<file path="config.mk">
export PLATFORM = ihp-sg13g2
export DESIGN_NAME = imem_loader
export DESIGN_NICKNAME = d
export VERILOG_FILES = /design/src/rtl/imem_loader.sv
export SDC_FILE = /design/constraint.sdc
export NUM_CORES = 1
export LEC_CHECK = 0
export BUFFER_PORTS_ARGS = -buffer_cell sg13g2_buf_2
export CORE_MARGIN = 30
export CORE_UTILIZATION = 36
export CTS_BUF_LIST = sg13g2_buf_8
export CTS_CLUSTER_DIAMETER = 60
export DETAILED_ROUTE_END_ITERATION = 16
export PLACE_DENSITY_LB_ADDON = 0.15
export SYNTH_ARGS = -nofsm -noshare
export SYNTH_HDL_FRONTEND = slang
export SYNTH_SLANG_ARGS = --single-unit
</file>
<file path="constraint.sdc">
create_clock -name clk -period 1.8 [get_ports clk]
set_input_delay 0.36 -clock clk [delete_from_list [all_inputs] [get_ports clk]]
set_output_delay 0.36 -clock clk [all_outputs]
set_load 0.01 [all_outputs]
</file>
<file path="src/rtl/imem_loader.sv">
// Streams a program image in as bytes, assembles little-endian words and writes them into
// instruction memory, NOP-filling the remainder and holding the core in reset until complete.
module imem_loader #(
  parameter int DEPTH  = 256,
  parameter int ADDR_W = 8
) (
  input  logic              clk,
  input  logic              reset,
  input  logic              start,
  input  logic [ADDR_W:0]   word_count,
  input  logic [7:0]        byte_in,
  input  logic              byte_valid,
  output logic              byte_ready,
  output logic              mem_we,
  output logic [31:0]       mem_waddr,
  output logic [31:0]       mem_wdata,
  output logic              cpu_hold,
  output logic              busy,
  output logic              done,
  output logic [31:0]       checksum
);

  localparam logic [31:0]     NOP     = 32'h0000_0013;
  localparam logic [ADDR_W:0] DEPTH_C = (ADDR_W+1)'(DEPTH);
  localparam logic [ADDR_W:0] LAST_C  = (ADDR_W+1)'(DEPTH-1);
  localparam logic [ADDR_W:0] ONE_C   = (ADDR_W+1)'(1);

  typedef enum logic [2:0] {IDLE, RECV, WRITE, FILL, DONE} state_t;

  state_t          state, state_n;
  logic [ADDR_W:0] n, n_n, idx, idx_n;
  logic [1:0]      lane, lane_n;
  logic [31:0]     word, word_n;
  logic            we_n;

  always_comb begin
    state_n = state;
    n_n     = n;
    idx_n   = idx;
    lane_n  = lane;
    word_n  = word;
    case (state)
      IDLE, DONE: if (start) begin
        n_n     = (word_count > DEPTH_C) ? DEPTH_C : word_count;
        idx_n   = '0;
        lane_n  = '0;
        state_n = (n_n == '0) ? FILL : RECV;
      end
      RECV: if (byte_valid) begin
        word_n[8*lane +: 8] = byte_in;
        lane_n              = lane + 2'd1;
        if (lane == 2'd3) state_n = WRITE;
      end
      WRITE: begin
        idx_n  = idx + ONE_C;
        lane_n = '0;
        if (idx_n == n) state_n = (n < DEPTH_C) ? FILL : DONE;
        else            state_n = RECV;
      end
      FILL: begin
        // idx always names the word being written this cycle
        if (idx == LAST_C) state_n = DONE;
        else               idx_n   = idx + ONE_C;
      end
      default: state_n = IDLE;
    endcase
    we_n = (state_n == WRITE) || (state_n == FILL);
  end

  // Outputs are registered from next-state values so they line up with the state they describe
  always_ff @(posedge clk) begin
    if (reset) begin
      state      <= IDLE;
      n          <= '0;
      idx        <= '0;
      lane       <= '0;
      word       <= '0;
      byte_ready <= 1'b0;
      mem_we     <= 1'b0;
      mem_waddr  <= '0;
      mem_wdata  <= '0;
      busy       <= 1'b0;
      done       <= 1'b0;
      cpu_hold   <= 1'b1;
      checksum   <= '0;
    end else begin
      state      <= state_n;
      n          <= n_n;
      idx        <= idx_n;
      lane       <= lane_n;
      word       <= word_n;
      byte_ready <= (state_n == RECV);
      mem_we     <= we_n;
      mem_waddr  <= we_n ? {{(30-ADDR_W){1'b0}}, idx_n[ADDR_W-1:0], 2'b00} : '0;
      mem_wdata  <= (state_n == WRITE) ? word_n : (state_n == FILL) ? NOP : '0;
      busy       <= (state_n == RECV) || (state_n == WRITE) || (state_n == FILL);
      done       <= (state_n == DONE);
      cpu_hold   <= (state_n != DONE);
      if ((state == IDLE || state == DONE) && start) checksum <= '0;
      else if (state == WRITE)                       checksum <= checksum + word;
    end
  end

endmodule

</file>
==> results of run 1 <==
[synthesized netlist by cell type (all sizes together)]
cell,count
or3,3
xor2,14
nor2b,15
a21oi,72
mux2,8
nand2b,4
and3,9
a22oi,18
inv,25
buf,76
nor3,25
nand4,9
nor2,98
a221oi,10
nand2,117
or2,17
a21o,9
nand3,18
tielo,1
or4,1
dfrbpq,130
and2,48
and4,2
xnor2,45
nand3b,15
nor4,4
tiehi,1
o21ai,42
[per-layer routing]
layer	GRT usage, %	up-vias
Metal4	0	4
Metal1	-	3598
Metal3	10.3	54
Metal5	0	-
Metal2	16.0	2772
[kinds of logic after synthesis]
kind of cell / after synthesis / share of synthesized area (%)
AO/OA/AOI/OAI: 151 / 11.6
flip-flops: 130 / 49.3
multiplexers: 8 / 1.14
other: 2 / 0.112
buffers and inverters: 101 / 5.86
XOR/XNOR: 59 / 6.63
AND/OR/NAND/NOR: 385 / 25.4
[how the worst min path moves through the flow]
stage / from / to / slack, ps / cells after the start
finish: word_count[1] / n[1]$_SDFFE_PP0P_ / 260 / 3
detailed placement: n[5]$_SDFFE_PP0P_ / n[5]$_SDFFE_PP0P_ / 300 / 2
floorplan: n[2]$_SDFFE_PP0P_ / n[2]$_SDFFE_PP0P_ / 280 / 2
CTS: word_count[1] / n[1]$_SDFFE_PP0P_ / 230 / 3
global placement: n[7]$_SDFFE_PP0P_ / n[7]$_SDFFE_PP0P_ / 300 / 2
global route: word_count[5] / n[5]$_SDFFE_PP0P_ / 230 / 3
[worst register-to-register path, stage by stage, from the launching register on]
cell,delay (ps)
dfrbpq_1,180
or2_1,110
a221oi_1,160
or2_2,130
nand4_1,150
o21ai_1,120
buf_2,120
nor2_2,40
a221oi_1,150
buf_2,140
nor3_2,50
nor3_2,140
mux2_2,210
xnor2_1,100
nor2_1,50
[per-stage QoR]
step	std cells	setup slack, ps	setup TNS [ps]	area [um^2]
finish	1285	-187	-1010	17400
global route	1285	-329	-3900	17400
CTS	1286	-189	-958	17300
detailed placement	1193	-293	-1890	15700
global placement	1193	-239	-1330	15700
floorplan	988	-84.9	-365	14100
[flip-flops by register name (all words and copies together) (netlist names)]
register and count:
mem_wdata 32, idx 9, word 32, mem_waddr 8
checksum 32, state 2, n 9, busy 1
cpu_hold 1, done 1, lane 2, byte_ready 1
[area by class of cell]
type / instances / area share, %
flip-flops and latches: 130 / 36.7
multi-input cells: 603 / 34.3
repair buffers: 318 / 15.0
clock buffers: 49 / 6.63
tie cells: 154 / 6.41
inverters: 25 / 0.791
clock inverters: 6 / 0.187
[power groups by stage]
stage / logic (mW) / clock network, mW / registers (mW)
floorplan: 0.140 / 0 / 3.98
global placement: 0.204 / 0 / 3.98
detailed placement: 0.204 / 0 / 3.98
CTS: 0.210 / 3.02 / 3.95
global route: 0.254 / 3.18 / 3.96
finish: 0.222 / 2.97 / 3.96
[what timing repair did]
action | 4_1_cts | 5_1_grt
hold endpoints to repair | 0 | 0
setup endpoints to repair | 19 | 37
setup buffers | 43 | 18
pin swaps | 59 | 39
gates resized for setup | 31 | 32
==> results.sh, run 1 <==
export IMPL_run_status="finished with violations"
export IMPL_violations="max-fanout violations, negative setup slack"
export IMPL_routedWlPerCell_um=23.8
export IMPL_synthTopCellsByArea="dfrbpq_1 49%, nand2_1 6.6%, nor2_1 5.3%"
export IMPL_cts_sinks=130
export IMPL_drt_wl_total_um=30500
export IMPL_cts_buffers=49
export IMPL_final_layout_size_suffix_gt1_share_pct=18.9
export IMPL_critPathKind="flip-flop to flip-flop"
export IMPL_synthCells=836
export IMPL_dr_wl_metal3_um=13100
export IMPL_row_count=50
export IMPL_final_common_cell="buf_1"
export IMPL_critPathBufInv=2
export IMPL_yosysTopAreaCellShare_pct=49.3
export IMPL_cp_top_family="simple AND/OR/NAND/NOR gates"
export IMPL_drv_slew=0
export IMPL_ys_ff_latch=130
export IMPL_dieArea_um2=62200
export IMPL_hold_buffers=0
export IMPL_initial_core_util_pct=36.1
export IMPL_pwr_share_clk_pct=41.5
export IMPL_p_total_mw=7.15
export IMPL_maxSlewHeadroom_pct=83.9
export IMPL_grt_overflow=0
export IMPL_wl_metal2_um=17100
export IMPL_start_kind="flip-flop"
export IMPL_p_per_area_nw_per_um2=410
export IMPL_slowest_delay_ps=210
export IMPL_p_leak_nw=1210
export IMPL_r2r_end="checksum[30]$_SDFFE_PP0P_"
export IMPL_die_y_um=249
export IMPL_fin_util_pct=48.8
export IMPL_fill_cells=2200
export IMPL_comb_power_share_pct=3.1
export IMPL_setup_violations_final=13
export IMPL_grt_start_max_net_pins=17
export IMPL_crit_start="word[15]$_SDFF_PP0_"
export IMPL_grt_pass1_vias=6759
export IMPL_syn_area_um2=12900
export IMPL_timing_hold_ws_ps=256
export IMPL_critPathRequiredTime_ps=1970
export IMPL_gp_congestion=0.498
export IMPL_cts_tree="built"
export IMPL_dieWidth_um=249
export IMPL_timing_fmax_mhz=503
export IMPL_drt_pass1_iter_count=4
export IMPL_grtUsageTotal_pct=6.45
export IMPL_seq_area_um2=6400
export IMPL_worst_pin_slew_ps=403
export IMPL_coreArea_um2=35700
export IMPL_route_metal4_wl_um=259
export IMPL_top_layer="Metal5"
export IMPL_synth_distinct_cells=36
export IMPL_vias=6428
export IMPL_yosys_area_top_type="dfrbpq_1"
export IMPL_switching_share_pct=15.9
export IMPL_cts_root_buf="buf_8"
export IMPL_p_int_mw=6.01
export IMPL_syn_avg_cell_area_um2=15.4
export IMPL_p_sw_mw=1.14
export IMPL_drv_fanout=1
export IMPL_period_needed_ps=1990
export IMPL_worst_slack_ps=-187
export IMPL_final_cell_mix="191 x buf_1, 130 x tiehi, 120 x buf_2"
export IMPL_tap_cell_count=0
export IMPL_insertion_delay_ps=300
export IMPL_cp_slowest_cell="mux2_2"
export IMPL_path_max_fanout=3
export IMPL_antenna_found_initial=0
export IMPL_area_growth_pct=35.0
export IMPL_postRouteAntennaNets=0
export IMPL_rr_worst_depth=14
export IMPL_drc=0
export IMPL_cts_buffer_depth=3
export IMPL_cp_endpoint="checksum[30]$_SDFFE_PP0P_"
export IMPL_clk_pin_slew_ps=30
export IMPL_min_period_over_period_pct=110
export IMPL_hold_class="primary input to flip-flop"
export IMPL_rrSetupSlack_ps=-190
export IMPL_crit_cells=14
export IMPL_vias_per_cell=5.00
export IMPL_drtIter0Drc=284
export IMPL_n_antenna_cell=0
export IMPL_p_seq_share_pct=55.4
export IMPL_ys_warn_count=1
export IMPL_ys_seq_area_share_pct=49.3
export IMPL_layout_nets=1302
export IMPL_cap_violations=0
export IMPL_rsz0062_at_grt="true"
export IMPL_peakVddDrop_mv=7.82
export IMPL_cts_htree_levels=5
export IMPL_worstPathArrival_ps=2160
export IMPL_rr_startpoint="word[15]$_SDFF_PP0_"
export IMPL_dp_hpwl_um=23900
export IMPL_finClkSkew_ps=6.95
export IMPL_grt_pass1_wl_um=45800
export IMPL_hold_viol_final=0
export IMPL_io_buffers=97
export IMPL_cp_cell_sequence="or2_1, a221oi_1, or2_2, nand4_1, o21ai_1, buf_2, nor2_2, a221oi_1, buf_2, nor3_2, nor3_2, mux2_2, xnor2_1, nor2_1"
export IMPL_multiInputGateArea_um2=5970
export IMPL_num_io_pins=122
export IMPL_end_kind="flip-flop"
No activity file was read; power rests on OpenSTA's default activity.
==> run 2, diff against run 1 <==
Settings changed: CORE_ASPECT_RATIO set to 0.75.
==> results.sh, run 2 (synthesis gave the netlist of run 1 again) <==
export IMPL_run_status="finished with violations"
export IMPL_violations="max-fanout violations, negative setup slack"
export IMPL_critPathRequiredTime_ps=1990
export IMPL_layout_nets=1295
export IMPL_holdPathEnd="word[0]$_SDFF_PP0_"
export IMPL_fin_cells=1278
export IMPL_peakVddDrop_mv=5.44
export IMPL_drv_fanout=1
export IMPL_insertion_delay_ps=310
export IMPL_row_count=43
export IMPL_area_growth_pct=34.9
export IMPL_finClkSkew_ps=7.58
export IMPL_min_from="reset"
export IMPL_final_layout_size_suffix_gt1_share_pct=19.1
export IMPL_io_buffers=97
export IMPL_routedWlPerCell_um=24.4
export IMPL_fill_cells=2118
export IMPL_placed_cells_incl_taps=1189
export IMPL_num_io_pins=122
export IMPL_drtIter0Drc=197
export IMPL_rr_startpoint="checksum[21]$_SDFFE_PP0P_"
export IMPL_cts_root_buf="buf_8"
export IMPL_cts_htree_levels=5
export IMPL_worst_slack_ps=-278
export IMPL_rsz0062_at_grt="true"
export IMPL_cts_sinks=130
export IMPL_min_period_over_period_pct=115
export IMPL_critPathKind="flip-flop to flip-flop"
export IMPL_hold_viol_final=0
export IMPL_vias_per_cell=5.12
export IMPL_initial_core_util_pct=36.4
export IMPL_p_leak_nw=1220
export IMPL_rr_worst_depth=12
export IMPL_cts_buffer_depth=3
export IMPL_drt_pass1_iter_count=4
export IMPL_hold_depth=2
export IMPL_hold_class="primary input to flip-flop"
export IMPL_postRouteAntennaNets=0
export IMPL_slowest_delay_ps=220
export IMPL_coreArea_um2=35500
export IMPL_grtUsageTotal_pct=6.59
export IMPL_p_per_area_nw_per_um2=411
export IMPL_cp_cell_sequence="or2_2, a221oi_1, nand4_1, o21ai_1, buf_2, o21ai_1, a22oi_1, nor3_2, o21ai_1, nand3_1, a21oi_2, mux2_1"
export IMPL_grt_pass1_wl_um=47000
export IMPL_drv_slew=0
export IMPL_gp_congestion=0.498
export IMPL_timing_fmax_mhz=481
export IMPL_maxSlewHeadroom_pct=83.6
export IMPL_final_common_cell="buf_1"
export IMPL_drt_wl_total_um=31200
export IMPL_vias=6547
export IMPL_die_y_um=224
export IMPL_cp_slowest_cell="a221oi_1"
export IMPL_finalInstanceArea_um2=17400
export IMPL_dieWidth_um=279
export IMPL_tns_ps=-2760
export IMPL_worst_pin_slew_ps=411
export IMPL_rrSetupSlack_ps=-280
export IMPL_path_max_fanout=4
export IMPL_drc=0
export IMPL_grt_pass1_vias=7105
export IMPL_setup_violations_final=20
export IMPL_largest_registers="checksum x32, mem_wdata x32, word x32"
export IMPL_cts_tree="built"
export IMPL_r2r_end="checksum[29]$_SDFFE_PP0P_"
export IMPL_grt_start_max_net_pins=17
export IMPL_cpMostUsedCell="o21ai_1"
export IMPL_n_antenna_cell=0
export IMPL_dieArea_um2=62400
export IMPL_antenna_found_initial=0
export IMPL_cap_violations=0
export IMPL_placed_cell_area_um2=15700
export IMPL_dp_hpwl_um=24400
export IMPL_tap_cell_count=0
export IMPL_worstPathArrival_ps=2260
export IMPL_clk_pin_slew_ps=20
export IMPL_period_needed_ps=2080
export IMPL_grt_overflow=0
export IMPL_cts_buffers=49
export IMPL_end_kind="flip-flop"
export IMPL_start_kind="flip-flop"
export IMPL_final_cell_mix="184 x buf_1, 130 x tiehi, 120 x buf_2"
## run 2: changes by cell type in the layout (fill, tap and decap cells not counted), moves of 2 or more
cell | before | now
buf_1 | 191 | 184
dfrbpq_1 | 114 | 112
dfrbpq_2 | 16 | 18
nand2_1 | 112 | 115
nand2_2 | 5 | 2
nor2_1 | 88 | 86
nor2_2 | 10 | 12
## run 2: metrics by stage
step | hold slack (ps) | utilization (%) | setup slack [ps] | power [mW]
5_1_grt | 215 | 49.1 | -402 | 7.37
4_1_cts | 220 | 48.8 | -218 | 7.20
6_report | 240 | 49.1 | -278 | 7.16
3_5_place_dp | 311 | 44.2 | -284 | 4.19
3_3_place_gp | 305 | 44.2 | -274 | 4.19
2_1_floorplan | 283 | - | -84.9 | 4.12
## run 2: power breakdown
part           internal, mW  switching [mW]
registers              3.94          0.0121
logic                0.0632           0.155
clock network          2.00           0.990
total                  6.00            1.16
## run 2: repair_timing
action,in CTS,in global routing
gates resized for setup,38,27
setup buffers,42,17
pin swaps,56,44
hold buffers,0,0
setup endpoints to repair,24,39
## run 2: final cells by class
| class | count | area, um^2 | share of cell area (%) |
|---|---|---|---|
| inverters | 25 | 138 | 0.791 |
| clock buffers | 49 | 1160 | 6.63 |
| flip-flops and latches | 130 | 6400 | 36.7 |
| tie cells | 154 | 1120 | 6.41 |
| multi-input cells | 603 | 5980 | 34.3 |
| repair buffers | 311 | 2600 | 14.9 |
| clock inverters | 6 | 32.7 | 0.187 |
## run 2: per-layer routing
metal	global-route usage (%)	wire (um)	vias up
Metal1	-	-	3582
Metal3	12.6	15800	55
Metal5	0	0	-
Metal2	13.9	15200	2910
Metal4	0	275	0
## run 2: how the worst max path moves through the flow
stage	from	to	depth (start not counted)
after floorplan	checksum[19]$_SDFFE_PP0P_	checksum[31]$_SDFFE_PP0P_	11
after global placement	word[16]$_SDFF_PP0_	checksum[31]$_SDFFE_PP0P_	13
after detailed placement	checksum[1]$_SDFFE_PP0P_	checksum[31]$_SDFFE_PP0P_	14
after CTS	checksum[21]$_SDFFE_PP0P_	checksum[29]$_SDFFE_PP0P_	13
after global routing	word[1]$_SDFF_PP0_	checksum[8]$_SDFFE_PP0P_	15
final	checksum[21]$_SDFFE_PP0P_	checksum[29]$_SDFFE_PP0P_	12
## run 2: worst max-delay path, delay by kind of cell, from the launching register on
| family | cells | cell delay [ps] |
|---|---|---|
| flip-flops | 1 | 190 |
| multiplexers | 1 | 170 |
| AO/OA/AOI/OAI | 6 | 890 |
| buffers and inverters | 1 | 130 |
| AND/OR/NAND/NOR | 4 | 580 |
